<file path="src/rtl/sdram_types.sv">
// rtl/sdram_types.sv - shared SDRAM request types and arbiter state encoding
package sdram_types;

    localparam int SDRAM_NREQ = 4;
    localparam int SDRAM_AN   = 24;
    localparam int SDRAM_DN   = 16;

    typedef struct packed {
        logic                wr;
        logic [SDRAM_AN-1:0] addr;
        logic [SDRAM_DN-1:0] data;
    } sdram_req_t;

    typedef enum logic [1:0] {
        ArbIdle,
        ArbGrant,
        ArbRelease
    } arb_state_t;

endpackage

</file>
<file path="src/rtl/sdram_arbiter_rr_pick.sv">
// rtl/sdram_arbiter_rr_pick.sv - combinational round-robin picker with optional fixed priority for requester 0
module rr_pick #(
    parameter int N   = 4,
    parameter int IDW = 2
) (
    input  logic [N-1:0]   req_i,
    input  logic [IDW-1:0] ptr_i,
    input  logic           hipri_i,
    output logic           valid_o,
    output logic [IDW-1:0] index_o
);

    logic [IDW-1:0] j;

    // Walk the rotation backwards so the last hit written is the one nearest ptr.
    always_comb begin
        valid_o = |req_i;
        index_o = '0;
        j       = '0;
        for (int i = N - 1; i >= 0; i--) begin
            j = IDW'((int'(ptr_i) + i) % N);
            if (req_i[j]) begin
                index_o = j;
            end
        end
        if (hipri_i && req_i[0]) begin
            index_o = '0;
        end
    end

endmodule

</file>
<file path="src/rtl/sdram_arbiter.sv">
// rtl/sdram_arbiter.sv - round-robin arbiter sharing the SDRAM request interface among bus masters
module sdram_arbiter
    import sdram_types::*;
#(
    parameter int AN    = 24,
    parameter int DN    = 16,
    parameter int N     = SDRAM_NREQ,
    parameter int IDW   = 2,
    parameter bit HIPRI = 1'b0
) (
    input  logic           clkSYS,
    input  logic           n_reset,
    input  logic [N-1:0]   m_req,
    input  logic [N-1:0]   m_wr,
    input  logic [AN-1:0]  m_addr [N],
    input  logic [DN-1:0]  m_data [N],
    output logic [N-1:0]   m_ack,
    output logic           req,
    output logic           req_wr,
    output logic [AN-1:0]  req_addr,
    output logic [DN-1:0]  req_data,
    output logic [IDW-1:0] req_id,
    input  logic           req_ack
);

    arb_state_t     state_q, state_d;
    logic [IDW-1:0] ptr_q, ptr_d;
    logic           req_q, req_d;
    logic           req_wr_q, req_wr_d;
    logic [AN-1:0]  req_addr_q, req_addr_d;
    logic [DN-1:0]  req_data_q, req_data_d;
    logic [IDW-1:0] req_id_q, req_id_d;
    logic [N-1:0]   m_ack_q, m_ack_d;

    logic           pick_valid;
    logic [IDW-1:0] pick_idx;

    rr_pick #(
        .N   (N),
        .IDW (IDW)
    ) u_pick (
        .req_i   (m_req),
        .ptr_i   (ptr_q),
        .hipri_i (HIPRI),
        .valid_o (pick_valid),
        .index_o (pick_idx)
    );

    always_ff @(posedge clkSYS or negedge n_reset) begin
        if (!n_reset) begin
            state_q    <= ArbIdle;
            ptr_q      <= '0;
            req_q      <= 1'b0;
            req_wr_q   <= 1'b0;
            req_addr_q <= '0;
            req_data_q <= '0;
            req_id_q   <= '0;
            m_ack_q    <= '0;
        end else begin
            state_q    <= state_d;
            ptr_q      <= ptr_d;
            req_q      <= req_d;
            req_wr_q   <= req_wr_d;
            req_addr_q <= req_addr_d;
            req_data_q <= req_data_d;
            req_id_q   <= req_id_d;
            m_ack_q    <= m_ack_d;
        end
    end

    // The data fields only load on a grant; elsewhere they keep their last value.
    always_comb begin
        state_d    = state_q;
        ptr_d      = ptr_q;
        req_d      = req_q;
        req_wr_d   = req_wr_q;
        req_addr_d = req_addr_q;
        req_data_d = req_data_q;
        req_id_d   = req_id_q;
        m_ack_d    = '0;
        case (state_q)
            ArbIdle: begin
                if (pick_valid) begin
                    req_d      = 1'b1;
                    req_id_d   = pick_idx;
                    req_wr_d   = m_wr[pick_idx];
                    req_addr_d = m_addr[pick_idx];
                    req_data_d = m_data[pick_idx];
                    state_d    = ArbGrant;
                end
            end
            ArbGrant: begin
                if (req_ack) begin
                    req_d             = 1'b0;
                    m_ack_d[req_id_q] = 1'b1;
                    ptr_d             = (int'(req_id_q) == N - 1) ? '0 : req_id_q + IDW'(1);
                    state_d           = ArbRelease;
                end
            end
            default: begin
                state_d = ArbIdle;
            end
        endcase
    end

    assign req      = req_q;
    assign req_wr   = req_wr_q;
    assign req_addr = req_addr_q;
    assign req_data = req_data_q;
    assign req_id   = req_id_q;
    assign m_ack    = m_ack_q;

endmodule
</file>
<file path="config.mk">
export PLATFORM = ihp-sg13g2
export DESIGN_NAME = sdram_arbiter
export DESIGN_NICKNAME = d
export VERILOG_FILES = /design/src/rtl/sdram_types.sv /design/src/rtl/sdram_arbiter_rr_pick.sv /design/src/rtl/sdram_arbiter.sv
export SDC_FILE = /design/constraint.sdc
export NUM_CORES = 1
export LEC_CHECK = 0
export ABC_AREA = 1
export BUFFER_PORTS_ARGS = -buffer_cell sg13g2_buf_2
export CAP_MARGIN = 0
export CORE_UTILIZATION = 49
export CTS_CLUSTER_SIZE = 5
export DETAILED_ROUTE_END_ITERATION = 8
export MAX_ROUTING_LAYER = Metal4
export PLACE_DENSITY = 0.82
export SLEW_MARGIN = 20
export SYNTH_ARGS = -nofsm -noshare
export SYNTH_HDL_FRONTEND = slang
export SYNTH_SLANG_ARGS = --single-unit
</file>
<file path="constraint.sdc">
create_clock -name clkSYS -period 1.75 [get_ports clkSYS]
set_input_delay 0.0875 -clock clkSYS [delete_from_list [all_inputs] [get_ports clkSYS]]
set_output_delay 0.0875 -clock clkSYS [all_outputs]
set_load 0.01 [all_outputs]
</file>
After elaboration in Yosys (flattened, before gate mapping)
Index checks and enable logic that the tools add are counted.
- magnitude comparators: 8
- bitwise logic cells: 1
- mux-type cells: 31
- add/subtract/negate cells: 4
- equality and inequality tests: 4
- reductions and logical operators: 8
- operators by type and width (operator ; count):
    24-bit binary-select mux with 2-bit select ; 1
    24-bit 2-to-1 mux ; 2
    16-bit binary-select mux with 2-bit select ; 1
    16-bit 2-to-1 mux ; 2
    2-bit by 3-bit less-than comparator with 1-bit output (second input constant) ; 6
    2-bit 2-to-1 mux ; 7
    1-bit binary-select mux with 2-bit select ; 5
    1-bit 2-to-1 mux ; 8
    4-bit 2-to-1 mux ; 2
    2-bit AND reduction ; 3
    2-bit by 1-bit adder with 2-bit output (second input constant) ; 2
    2-bit adder (second input constant) ; 2
    2-bit by 1-bit equality test with 1-bit output (second input constant) ; 2
    2-bit != test (second input constant) ; 2
    2-bit case mux with 2 select lines ; 1
    4-bit OR reduction ; 1
    3-bit >= comparator (second input constant) ; 1
    2-bit inverter with 3-bit output ; 1
    3-bit AND reduction ; 1
    1-bit demux with 2-bit select ; 1
    2-bit by 1-bit >= comparator with 1-bit output (second input constant) ; 1
    2-bit zero test ; 1
    1-bit case mux with 2 select lines ; 1
    2-bit nonzero test ; 1
    1-bit logical AND ; 1
- register bits after elaboration: 52
- input bits: 171
- logic and storage cells: 64

Longest topological paths before layout
Gate-level depths: netlist of run 1.
- depth after elaboration: 11
- depth in mapped cells: 17
- mapped depth without buffers: 14

Modules after synthesis
From an unflattened synthesis of run 1, not the netlist that was laid out.
- cells, all modules: 622
- area total of the unflattened synthesis: 7368.3 µm²
- by module, submodules not included (module ; sequential area each (µm²) ; cells an instance ; instances ; area each (µm²)):
    sdram_arbiter ; 2547.4 ; 578 ; 1 ; 6931.0
    rr_pick ; 0.0 ; 44 ; 1 ; 437.3

Least setup slack after synthesis of run 1
OpenSTA, ideal clock, no wires.
- path type: register -> register
- start: register ptr_q[0]
- end: register req_addr_q[6] (netlist: req_addr[6])
- cell stages (with the launch flop): 17
- path buffers: 4
- period minus slack after synthesis: 1224 ps
- slack: 526 ps
- arrival time: 1107 ps
- cell sequence: dfrbpq_1 -> buf_8 -> nand2_1 -> nand2_1 -> nand2_1 -> nand2_1 -> nand2_2 -> nand3_1 -> buf_2 -> nand2_2 -> buf_16 -> buf_16 -> nand2b_2 -> nand3_1 -> nand2_1 -> nand2_1 -> nand2_1
- cells in the longest elaborated chain, start to end: 11
- ends and longest elaborated chain (item ; line ; source):
    from (decl) ; sdram_arbiter.sv:27 ; logic [IDW-1:0] ptr_q, ptr_d;
    from (signal assigned) ; sdram_arbiter.sv:61 ; ptr_q <= ptr_d;
    2-bit adder ; sdram_arbiter_rr_pick.sv:21 ; j = IDW'((int'(ptr_i) + i) % N);
    1-bit binary-select mux with 2-bit select ; sdram_arbiter_rr_pick.sv:22 ; if (req_i[j]) begin
    1-bit 2-to-1 mux (not written as such) ; sdram_arbiter_rr_pick.sv:22 ;
    2-bit 2-to-1 mux (3 in series) ; sdram_arbiter_rr_pick.sv:22 ;
    2-bit 2-to-1 mux (*) ; sdram_arbiter_rr_pick.sv:22 ;
    2-bit inverter with 3-bit output (not written as such) (*) ; sdram_arbiter.sv:87 ; req_addr_d = m_addr[pick_idx];
    24-bit binary-select mux with 2-bit select (*) ; sdram_arbiter.sv:87 ;
    24-bit 2-to-1 mux (not written as such) (*) (2 in series) ; sdram_arbiter.sv:87 ;
    to (signal assigned) ; sdram_arbiter.sv:64 ; req_addr_q <= req_addr_d;
    to (decl) ; sdram_arbiter.sv:30 ; logic [AN-1:0] req_addr_q, req_addr_d;
Mark *: on every way between the ends. The rest lies on a longest branch, timed or not. The select of a mux whose other input is x is not followed.
A chain may end at the register's enable or synchronous reset.

Worst setup path after layout of run 1
- start: register ptr_q[0]
- end: register req_addr_q[2] (netlist: req_addr[2])
Same word-level chain as after synthesis.

==> impl_summary.txt, run 1 <==
----------------------------------------------------
[Drt]
  Total number of vias ... 4519
  Total iterations of the first detailed-routing run ... 4
  Routed via count divided by cell count ... 5.41
  Drt total wl ... 19.9 mm
  Initial drt markers ... 230
  Post-detailed-route wirelength per cell ... 23.8 um
  Number of nets with antenna violations after routing ... 0
  Number of design rule violations left after detail routing ... 0

[Critical path]
  Worst setup EP type ... register
  Worst Setup Path Type ... reg2reg
  Crit Reg-Reg Startpoint ... ptr_q[0]$_DFFE_PN0P_
  Critical Path Source Type ... register
  Required time of the worst setup path ... 1880 ps
  Arrival time of the worst setup path ... 1750 ps
  Setup slack on the worst flop-to-flop path ... 130 ps
  Endpoint of the worst register-to-register path ... req_addr[2]$_DFFE_PN0P_
  Worst-case reg-to-reg path depth ... 15
  Crit Path Max Fanout ... 8

[Flow run]
  Number of violations of the max-capacitance limit ... 0

[Logic synthesis]
  Warnings from Yosys ... 1
  Top-count cell post-synth ... sg13g2_nand3_1
  Count of cell types in the netlist ... 23
  Net Count, Synth ... 742
  Share of the synthesized area in the top cell type ... 34.7%
  Fraction of the yosys area taken by sequential cells ... 34.7%
  Most frequent cells after synthesis ... sg13g2_nand3_1, sg13g2_nand2_1, sg13g2_nand2b_1, sg13g2_inv_1, sg13g2_dfrbpq_1
  Most used flip-flop cell after synthesis ... sg13g2_dfrbpq_1
  Mean post-synth cell area ... 12.9 um^2
  Post-Syn Instances ... 571
  Register bit total from synthesis ... 52
  Biggest area consumer among synthesized cells ... sg13g2_dfrbpq_1
  Total standard cell area after synthesis ... 0.00735 mm^2
  Area contributors post-synth ... sg13g2_dfrbpq_1, sg13g2_nand3_1, sg13g2_nand2_1

[GRT]
  Total global routing overflow ... 0
  Wire length of the first global-routing pass ... 29.7 mm
  Via count of the first global-routing pass ... 4474
  Antenna violations before repair ... 0
  GRT Resource Usage Total ... 14.4%
  Pin count of the biggest net entering global routing ... 9

[STA]
  Max-fanout violation count ... 0
  Final slew viol count ... 0
  Final Critical Period ... 1620 ps
  Total Neg Setup Slack ... 0 ps
  Max-slew headroom ... 87.3%
  Setup violation total in the final timing report ... 0
  Fin Clk Skew ... 4.30 ps
  Ratio of final minimum period to clock period ... 92.8%
  Max Fclk ... 616 MHz
  Slew at the pin closest to its max-slew limit ... 317 ps
  Count of endpoints failing hold in the final timing report ... 0
  RSZ-0062 raised after global routing ... no

[CTS]
  Clock Root Buffer ... sg13g2_buf_4
  Maximum buffer depth of the clock tree ... 2
  Post-CTS Setup Repair Bufs ... 0
  Total CTS buffers ... 9
  Clock Pin Slew Worst Setup and Hold Paths ... 50 ps
  Sinks on Clock Net ... 52
  Clock tree from TritonCTS ... done
  Maximum level of the CTS H-tree ... 3
  Number of buffers inserted by hold repair at cts ... 0
  Worst-skew pair later-pin latency ... 230 ps

[Cells and area]
  Antenna Cells ... 0
  Net count reported at finish ... 1004
  Area added between synthesis and finish ... 28.3%
  Ratio of cells with drive above 1 in the final layout ... 35.4%
  Total of fill cells in the finished design ... 853

[Die]
  Die area ... 0.0248 mm^2
  Die outline height ... 157 um
  Die boundary width ... 157 um
  Placeable core region ... 0.0147 mm^2
  Site Rows ... 32
  IO Pins ... 219
  Effective utilization at floorplan ... 49.8%
  Count of inserted tapcells ... 0

[Status]
  Result of the run ... finished, final reports clean

[Placement]
  Post-detailed-placement half-perimeter wirelength ... 17.0 mm
  GP Congestion ... 0.685
  Port buffer count ... 218

[Min path]
  Worst min-delay path class ... in2async

----------------------------------------------------
[stage by stage]
stage | hold WS (ps) | utilization (%) | instances | cell area (um^2) | worst slack (ps)
after floorplan | 185 | - | 571 | 7350 | 526
after global placement | 282 | 62.9 | 822 | 9270 | 167
after detailed placement | 284 | 62.9 | 822 | 9270 | 51.2
after CTS | 42.1 | 63.9 | 835 | 9420 | 34.1
after global routing | 26.5 | 63.9 | 835 | 9430 | 4.26
final | 56.4 | 63.9 | 835 | 9430 | 127
[registers in the layout (all words and copies together), names as in the netlist]
signal / flops
req_data: 16
req_addr: 24
req_wr: 1
req: 1
m_ack: 4
req_id: 2
ptr_q: 2
state_q: 2
[critical path, stage by stage, from the launching register on]
cell             delay, ps
sg13g2_dfrbpq_2        270
sg13g2_nand2_1         110
sg13g2_nand2_1          70
sg13g2_nand2_1          80
sg13g2_nand2_1          60
sg13g2_nand2_2          60
sg13g2_nand2_1          40
sg13g2_nand2_2         110
sg13g2_nand2_2          70
sg13g2_buf_2           130
sg13g2_buf_1           240
sg13g2_nand2b_2         80
sg13g2_nand3_1          50
sg13g2_nand2_1          60
sg13g2_nand2_1          40
sg13g2_nand2_1          50
[repair_timing]
action	4_1_cts	5_1_grt
gates resized for setup	0	3
endpoints found under the hold margin	0	0
setup endpoints to repair	0	37
[cell families after synthesis]
family,Yosys count,synth area share [%]
xor gates and xnor gates,1,0.198
and+or+nand+nor,403,49.7
buffers and inverters,98,13.2
AOI/OAI and AO/OA,17,2.22
DFF,52,34.7
[final cells by class]
cell class	count	area (um^2)	area share, %
multi-input combinational	421	3830	40.6
sequential	52	2550	27.0
timing repair buffer	288	2540	26.9
inverter	61	357	3.79
clock buffer	9	131	1.39
clock inverter	4	21.8	0.231
[layout by cell type, fill, tap and decap left out]
cell type        Yosys  layout
sg13g2_buf_4         5       9
sg13g2_nand2b_2     40      40
sg13g2_buf_1        10      57
sg13g2_inv_1        59      63
sg13g2_a21oi_1       4       4
sg13g2_inv_8         2       2
sg13g2_nor2_2        4       4
sg13g2_nor4_1        1       1
sg13g2_nor3_1        4       4
sg13g2_nor2_1        6       6
sg13g2_buf_8         6       2
sg13g2_nand3_1     139     139
sg13g2_o21ai_1      11      11
sg13g2_nand2b_1     69      69
sg13g2_dfrbpq_1     52      51
sg13g2_a21oi_2       1       1
sg13g2_xnor2_1       1       1
sg13g2_nand2_2       7       7
sg13g2_dfrbpq_2      0       1
sg13g2_buf_2        11     229
sg13g2_a21o_1        1       1
sg13g2_nor3_2        1       1
sg13g2_nand2_1     132     132
[per-layer routing]
layer	wire length [um]	track usage [%]	up-vias
Metal5	0	-	-
Metal4	618	0.185	0
Metal3	7000	13.5	133
Metal2	12300	29.7	2020
Metal1	-	-	2366
[worst max-delay path by stage]
stage	start	endpoint	slack, ps	cells past startpoint
after floorplan	ptr_q[0]$_DFFE_PN0P_	req_addr[6]$_DFFE_PN0P_	530	16
after global placement	ptr_q[0]$_DFFE_PN0P_	req_data[5]$_DFFE_PN0P_	170	14
after detailed placement	ptr_q[0]$_DFFE_PN0P_	req_addr[6]$_DFFE_PN0P_	50	14
after CTS	ptr_q[0]$_DFFE_PN0P_	req_addr[6]$_DFFE_PN0P_	30	14
after global routing	ptr_q[0]$_DFFE_PN0P_	req_addr[4]$_DFFE_PN0P_	4	15
final	ptr_q[0]$_DFFE_PN0P_	req_addr[2]$_DFFE_PN0P_	130	15
Power of run 1 is not shown: default switching activity piles up to over one toggle a cycle in this logic, so the estimate is an artifact.
==> run 2, diff against run 1 <==
--- a/config.mk
+++ b/config.mk
@@ -8,11 +8,11 @@
 export ABC_AREA = 1
 export BUFFER_PORTS_ARGS = -buffer_cell sg13g2_buf_2
 export CAP_MARGIN = 0
-export CORE_UTILIZATION = 49
+export CORE_UTILIZATION = 45
 export CTS_CLUSTER_SIZE = 5
 export DETAILED_ROUTE_END_ITERATION = 8
 export MAX_ROUTING_LAYER = Metal4
-export PLACE_DENSITY = 0.82
+export PLACE_DENSITY = 0.8
 export SLEW_MARGIN = 20
 export SYNTH_ARGS = -nofsm -noshare
 export SYNTH_HDL_FRONTEND = slang
==> constraint.sdc (replaced) <==
create_clock -name clkSYS -period 1.4 [get_ports clkSYS]
set_input_delay 0.07 -clock clkSYS [delete_from_list [all_inputs] [get_ports clkSYS]]
set_output_delay 0.07 -clock clkSYS [all_outputs]
set_load 0.01 [all_outputs]
==> run 2 against run 1 <==
The flow now finishes with violations (setup timing). Via count increased by 2.2%. Worst hold slack worse by 25 ps. Cell count is 3.4% higher. First-iteration DRC count grew 18%. Worst setup slack got worse by 210 ps. Die area grew 6.9%. Sequential cell count stayed put. Critical endpoint is now req_data[7]$_DFFE_PN0P_.
==> impl_summary.txt, run 2 (synthesis results as in run 1) <==
----------------------------------------------------
[Drt]
  Total number of vias ... 4619
  Routed wl Metal4 ... 908 um
  Metal3 layer wire length in the routed design ... 7.13 mm
  Total iterations of the first detailed-routing run ... 4
  Routed via count divided by cell count ... 5.35
  Drt total wl ... 21.6 mm
  Number of nets with antenna violations after routing ... 0
  Wl on Metal2 ... 13.6 mm
  Number of design rule violations left after detail routing ... 0
  Initial drt markers ... 271
  Post-detailed-route wirelength per cell ... 25.1 um

[CTS]
  Clock Pin Slew Worst Setup and Hold Paths ... 50 ps
  Clock Root Buffer ... sg13g2_buf_4
  Maximum buffer depth of the clock tree ... 2
  Total CTS buffers ... 9
  Clock tree from TritonCTS ... done
  Sinks on Clock Net ... 52
  Maximum level of the CTS H-tree ... 3
  Worst-skew pair later-pin latency ... 240 ps

[Critical path]
  Worst Setup Path Type ... reg2reg
  Crit Path Max Fanout ... 8
  Arrival time of the worst setup path ... 1610 ps
  Required time of the worst setup path ... 1530 ps
  Worst setup EP type ... register
  Critical Path Source Type ... register

[STA]
  Max-fanout violation count ... 0
  Worst slack on hold paths ... 31.7 ps
  Setup violation total in the final timing report ... 35
  Ratio of final minimum period to clock period ... 106%
  Max-slew headroom ... 89.3%
  Slew at the pin closest to its max-slew limit ... 268 ps
  Fin Clk Skew ... 5.51 ps
  Final slew viol count ... 0
  Final Critical Period ... 1480 ps
  Max Fclk ... 675 MHz
  Count of endpoints failing hold in the final timing report ... 0
  RSZ-0062 raised after global routing ... yes
  Setup slack after layout ... -81.9 ps

[Cells and area]
  Most common cell after layout, fill and taps aside ... sg13g2_buf_2
  Register cell area after layout ... 0.00255 mm^2
  Ratio of cells with drive above 1 in the final layout ... 42.1%
  Commonest cells after routing, fill and taps aside ... sg13g2_buf_2, sg13g2_nand3_1, sg13g2_nand2_1
  Flip-flop count of the largest register after layout ... 24
  Area of the multi-input gates ... 0.00390 mm^2
  Total of fill cells in the finished design ... 827
  Antenna Cells ... 0
  Net count reported at finish ... 1032
  Area added between synthesis and finish ... 46.7%

[GRT]
  Antenna violations before repair ... 0
  GRT Resource Usage Total ... 14.4%
  Pin count of the biggest net entering global routing ... 9
  Via count of the first global-routing pass ... 4544
  Wire length of the first global-routing pass ... 31.2 mm
  Total global routing overflow ... 0

[Die]
  IO Pins ... 219
  Effective utilization at floorplan ... 46.3%
  Die area ... 0.0265 mm^2
  Die boundary width ... 163 um
  Placeable core region ... 0.0159 mm^2
  Die outline height ... 163 um
  Site Rows ... 33
  Count of inserted tapcells ... 0

[Placement]
  Port buffer count ... 218
  Post-detailed-placement half-perimeter wirelength ... 17.8 mm
  GP Congestion ... 0.672

[Flow run]
  Number of violations of the max-capacitance limit ... 0

[Status]
  Result of the run ... finished with violations
  Violations in the final reports ... setup timing

[Min path]
  Worst min-delay path class ... in2reg

----------------------------------------------------
[run 2: changes by cell type in the layout (fill, tap and decap cells not counted), moves of 4 or more]
cell and change:
sg13g2_buf_8 +24, sg13g2_nand2_1 -17, sg13g2_nand2_2 +17, sg13g2_buf_1 -16, sg13g2_buf_16 +16, sg13g2_buf_4 +8
sg13g2_buf_2 -4
[run 2: path summary, 6_finish.rpt]
check,startpoint,end,slack (ps),depth (start not counted)
max,ptr_q[0]$_DFFE_PN0P_,req_data[7]$_DFFE_PN0P_,-80,16
min,req_ack,state_q[0]$_DFFE_PN0P_,30,3
max reg2reg,ptr_q[0]$_DFFE_PN0P_,req_data[7]$_DFFE_PN0P_,-80,16
min reg2reg,req_id[1]$_DFFE_PN0P_,m_ack[0]$_DFF_PN0_,300,1
max in group asynchronous,n_reset,req_data[10]$_DFFE_PN0P_,890,3
min in group asynchronous,n_reset,req_data[15]$_DFFE_PN0P_,80,1
[run 2: layer usage]
| metal | track usage, % | up-vias | part of all wire (%) |
|---|---|---|---|
| Metal5 | - | - | 0 |
| Metal2 | 30.3 | 2046 | 63 |
| Metal4 | 0.208 | 0 | 4.2 |
| Metal1 | - | 2426 | - |
| Metal3 | 13.0 | 147 | 33 |
[run 2: worst max-delay path, stage by stage (launching register included)]
cell and delay, ps:
sg13g2_dfrbpq_2 270, sg13g2_inv_8 50, sg13g2_nand2_2 30, sg13g2_nand2_2 60, sg13g2_nand2_2 60, sg13g2_inv_2 40
sg13g2_nor2_2 60, sg13g2_nand3_1 150, sg13g2_buf_8 140, sg13g2_buf_8 80, sg13g2_buf_16 70, sg13g2_buf_8 70
sg13g2_nand3_1 50, sg13g2_nand3_1 90, sg13g2_nand2_1 50, sg13g2_nand2_1 50, sg13g2_nand2_1 40
[run 2: cell type report]
class                      count  share of cell area [%]
clock inverter                 4                   0.202
clock buffer                   9                    1.21
sequential                    52                    23.7
multi-input combinational    421                    36.2
timing repair buffer         316                    35.2
inverter                      61                    3.50
[run 2: repair_timing]
item                                    CTS  global route
gates cloned                              0             0
endpoints found under the setup margin   42            41
resized for setup                        10            76
pin swaps                                 0            61
hold buffers                              0             0
setup buffers                             0            13
[run 2: per-stage QoR]
stage	setup slack [ps]	utilization (%)	cell area [um^2]	TNS [ps]	std cells
final	-81.9	67.9	10800	-880	863
after global routing	-166	67.9	10800	-4860	863
after CTS	-19.9	62.8	9970	-60.0	850
after detailed placement	-125	61.7	9790	-2600	837
after global placement	-46.2	61.7	9790	-142	837
after floorplan	176	-	7350	0	571
Power of run 2 is left out for the same reason.
==> run 3, diff against run 2 <==
--- a/config.mk
+++ b/config.mk
@@ -5,14 +5,13 @@
 export SDC_FILE = /design/constraint.sdc
 export NUM_CORES = 1
 export LEC_CHECK = 0
-export ABC_AREA = 1
 export BUFFER_PORTS_ARGS = -buffer_cell sg13g2_buf_2
 export CAP_MARGIN = 0
-export CORE_UTILIZATION = 45
+export CORE_UTILIZATION = 44
 export CTS_CLUSTER_SIZE = 5
 export DETAILED_ROUTE_END_ITERATION = 8
 export MAX_ROUTING_LAYER = Metal4
-export PLACE_DENSITY = 0.8
+export PLACE_DENSITY = 0.79
 export SLEW_MARGIN = 20
 export SYNTH_ARGS = -nofsm -noshare
 export SYNTH_HDL_FRONTEND = slang
==> run 3 against run 2 <==
The flow now finishes without violations. Non-clock buffer count increased by 22. Synthesized area fell by 4.1%. Core utilization shrank 7.6 points. Synthesized cell count decreased by 15%. Critical path depth is 9 lower. Sequential share of layout area rose by 3.2 points. Sequential cell count unchanged. Clock skew is 8.3 ps higher. Cell count decreased by 11%. Worst setup slack better by 150 ps. Largest cell class unchanged.
==> impl_summary.txt, run 3 <==
----------------------------------------------------
[Min path]
  Worst min-delay path class ... in2reg

[Critical path]
  Slowest-stage cell, CP ... sg13g2_dfrbpq_1
  Longest individual stage delay on the worst path ... 240 ps
  Worst-path cell chain ... nor2b_2, o21ai_1, nand4_1, buf_1, buf_1, a21oi_1, or3_1
  Critical Path Source Type ... register
  Worst setup EP type ... register
  Worst Setup Path Type ... reg2reg
  Arrival time of the worst setup path ... 1460 ps
  Crit Path Max Fanout ... 8
  Required time of the worst setup path ... 1520 ps
  Critical Path Most Common Cell ... sg13g2_buf_1

[Cells and area]
  Net count reported at finish ... 941
  Flip-flop count of the largest register after layout ... 24
  Commonest cells after routing, fill and taps aside ... sg13g2_buf_2, sg13g2_buf_1, sg13g2_o21ai_1
  Most common cell after layout, fill and taps aside ... sg13g2_buf_2
  Final std cells w/o fill ... 772
  Ratio of cells with drive above 1 in the final layout ... 34.2%
  Area added between synthesis and finish ... 34.8%
  Antenna Cells ... 0

[Die]
  Die outline height ... 162 um
  Effective utilization at floorplan ... 44.8%
  Placeable core region ... 0.0157 mm^2
  Die area ... 0.0261 mm^2
  Site Rows ... 33
  Die boundary width ... 162 um
  IO Pins ... 219
  Count of inserted tapcells ... 0

[Logic synthesis]
  Biggest area consumer among synthesized cells ... sg13g2_dfrbpq_1
  Register bit total from synthesis ... 52
  Top-count cell post-synth ... sg13g2_o21ai_1
  Post-Syn Instances ... 485
  Warnings from Yosys ... 1
  Fraction of the yosys area taken by sequential cells ... 36.1%
  Most used flip-flop cell after synthesis ... sg13g2_dfrbpq_1
  Net Count, Synth ... 656
  Area contributors post-synth ... sg13g2_dfrbpq_1, sg13g2_o21ai_1, sg13g2_nand3_1
  Share of the synthesized area in the top cell type ... 36.1%
  Total standard cell area after synthesis ... 0.00705 mm^2
  Most frequent cells after synthesis ... sg13g2_o21ai_1, sg13g2_nand3_1, sg13g2_dfrbpq_1, sg13g2_a21oi_1, sg13g2_or3_1
  Count of cell types in the netlist ... 28
  Mean post-synth cell area ... 14.5 um^2

[CTS]
  Clock tree from TritonCTS ... done
  Maximum level of the CTS H-tree ... 3
  Worst-skew pair later-pin latency ... 240 ps
  Clock Root Buffer ... sg13g2_buf_4
  Number of buffers inserted by hold repair at cts ... 0
  Maximum buffer depth of the clock tree ... 2
  Sinks on Clock Net ... 52
  Clock Pin Slew Worst Setup and Hold Paths ... 60 ps
  Total CTS buffers ... 9

[STA]
  Slew at the pin closest to its max-slew limit ... 218 ps
  Max Fclk ... 750 MHz
  Final Critical Period ... 1330 ps
  Max-fanout violation count ... 0
  Setup slack after layout ... 66.4 ps
  Max-slew headroom ... 91.3%
  Final slew viol count ... 0
  Fin Clk Skew ... 13.8 ps
  Count of endpoints failing hold in the final timing report ... 0
  Setup violation total in the final timing report ... 0
  Ratio of final minimum period to clock period ... 95.3%

[Power and ir drop]
  Combinational power share ... 49.6%
  Switching power summed over all nets ... 2.61 mW
  Portion of total power attributed to the clock network ... 7.9%
  Max VDD drop ... 20.7 mV
  Power density of the placed cells ... 796 mW/mm^2
  Post-layout total power ... 7.55 mW
  Flop pwr share ... 42.5%
  Static power due to leakage ... 447 nW
  Cell-internal power ... 4.95 mW
  Proportion of total power due to net switching ... 34.5%

[GRT]
  Total global routing overflow ... 0
  Via count of the first global-routing pass ... 4898
  Antenna violations before repair ... 0
  Wire length of the first global-routing pass ... 34.2 mm
  GRT Resource Usage Total ... 15.8%
  Pin count of the biggest net entering global routing ... 9

[Drt]
  Routed via count divided by cell count ... 6.32
  Initial drt markers ... 343
  Wl on Metal2 ... 11.4 mm
  Routed wl Metal4 ... 1.03 mm
  Max layer used ... Metal4
  Metal3 layer wire length in the routed design ... 10.3 mm
  Post-detailed-route wirelength per cell ... 29.5 um
  Total iterations of the first detailed-routing run ... 5
  Drt total wl ... 22.8 mm
  Number of design rule violations left after detail routing ... 0
  Number of nets with antenna violations after routing ... 0
  Total number of vias ... 4880

[Status]
  Result of the run ... finished, final reports clean

[Placement]
  Port buffer count ... 218
  Post-detailed-placement half-perimeter wirelength ... 19.2 mm
  Worst-case setup slack after placement ... 51.5 ps
  GP Congestion ... 0.752
  Placed cell count ... 757

[Flow run]
  Number of violations of the max-capacitance limit ... 0

----------------------------------------------------
run 3: changes by cell type after synthesis, moves of 7 or more:
| cell | before | now |
|---|---|---|
| sg13g2_nand2b_1 | 69 | 3 |
| sg13g2_nand2_1 | 132 | 4 |
| sg13g2_and2_1 | 0 | 41 |
| sg13g2_or3_1 | 0 | 42 |
| sg13g2_buf_2 | 11 | 29 |
| sg13g2_a21oi_1 | 4 | 42 |
| sg13g2_o21ai_1 | 11 | 87 |
| sg13g2_inv_1 | 59 | 4 |
| sg13g2_a221oi_1 | 0 | 41 |
| sg13g2_nand2b_2 | 40 | 0 |
| sg13g2_nand3_1 | 139 | 82 |
| sg13g2_nand2_2 | 7 | 0 |
run 3: final timing paths:
| check | slack (ps) | to | start | depth (start not counted) |
|---|---|---|---|---|
| worst max-delay path | 70 | req_data[1]$_DFFE_PN0P_ | ptr_q[0]$_DFFE_PN0P_ | 7 |
| worst min-delay path | 30 | state_q[0]$_DFFE_PN0P_ | req_ack | 3 |
| worst max register to register | 70 | req_data[1]$_DFFE_PN0P_ | ptr_q[0]$_DFFE_PN0P_ | 7 |
| worst min register to register | 330 | req$_DFFE_PN0P_ | req$_DFFE_PN0P_ | 1 |
| max in group asynchronous | 850 | req_data[4]$_DFFE_PN0P_ | n_reset | 3 |
| min in group asynchronous | 70 | req_data[8]$_DFFE_PN0P_ | n_reset | 1 |
run 3: worst max-delay path, delay by kind of cell, from the launching register on:
family          cells  cell delay [ps]
compound gates      2              280
buf+inv             2              350
flops               1              240
simple gates        3              330
run 3: layer usage:
layer	vias up	track usage (%)
Metal1	2416	-
Metal2	2255	28.2
Metal3	209	18.2
Metal4	0	0.295
Metal5	-	-
run 3: what timing repair did:
item	4_1_cts	5_1_grt
gates resized for setup	0	8
endpoints found under the hold margin	0	0
setup buffers	0	2
setup endpoints to repair	0	28
run 3: stage by stage:
| step | hold WS, ps | util (%) | instance area (um^2) | TNS [ps] |
|---|---|---|---|---|
| after floorplan | 167 | - | 7050 | 0 |
| after global placement | 269 | 59.2 | 9320 | 0 |
| after detailed placement | 273 | 59.2 | 9320 | 0 |
| after CTS | 24.1 | 60.1 | 9470 | 0 |
| after global routing | 34.5 | 60.3 | 9500 | -74.4 |
| final | 34.8 | 60.3 | 9500 | 0 |
run 3: kinds of logic after synthesis:
group                  synth area share (%)
AO/OA/AOI/OAI                          25.6
XOR/XNOR                              0.206
buffers and inverters                  10.6
flip-flops                             36.1
AND/OR/NAND/NOR                        27.4
run 3: final cells by class:
class | instances | area [um^2]
clock buffer | 9 | 131
clock inverter | 4 | 21.8
fill | 889 | 6250
multi-input combinational | 365 | 3750
inverter | 4 | 21.8
sequential | 52 | 2550
timing repair buffer | 338 | 3020
run 3: power groups by stage:
stage	registers (mW)	clock network [mW]	logic, mW
floorplan	3.27	0	2.30
global placement	3.21	0	3.57
detailed placement	3.23	0	3.69
CTS	3.21	0.613	3.70
global route	3.26	0.660	4.11
finish	3.21	0.597	3.75
(Power assumes the default switching activity.)
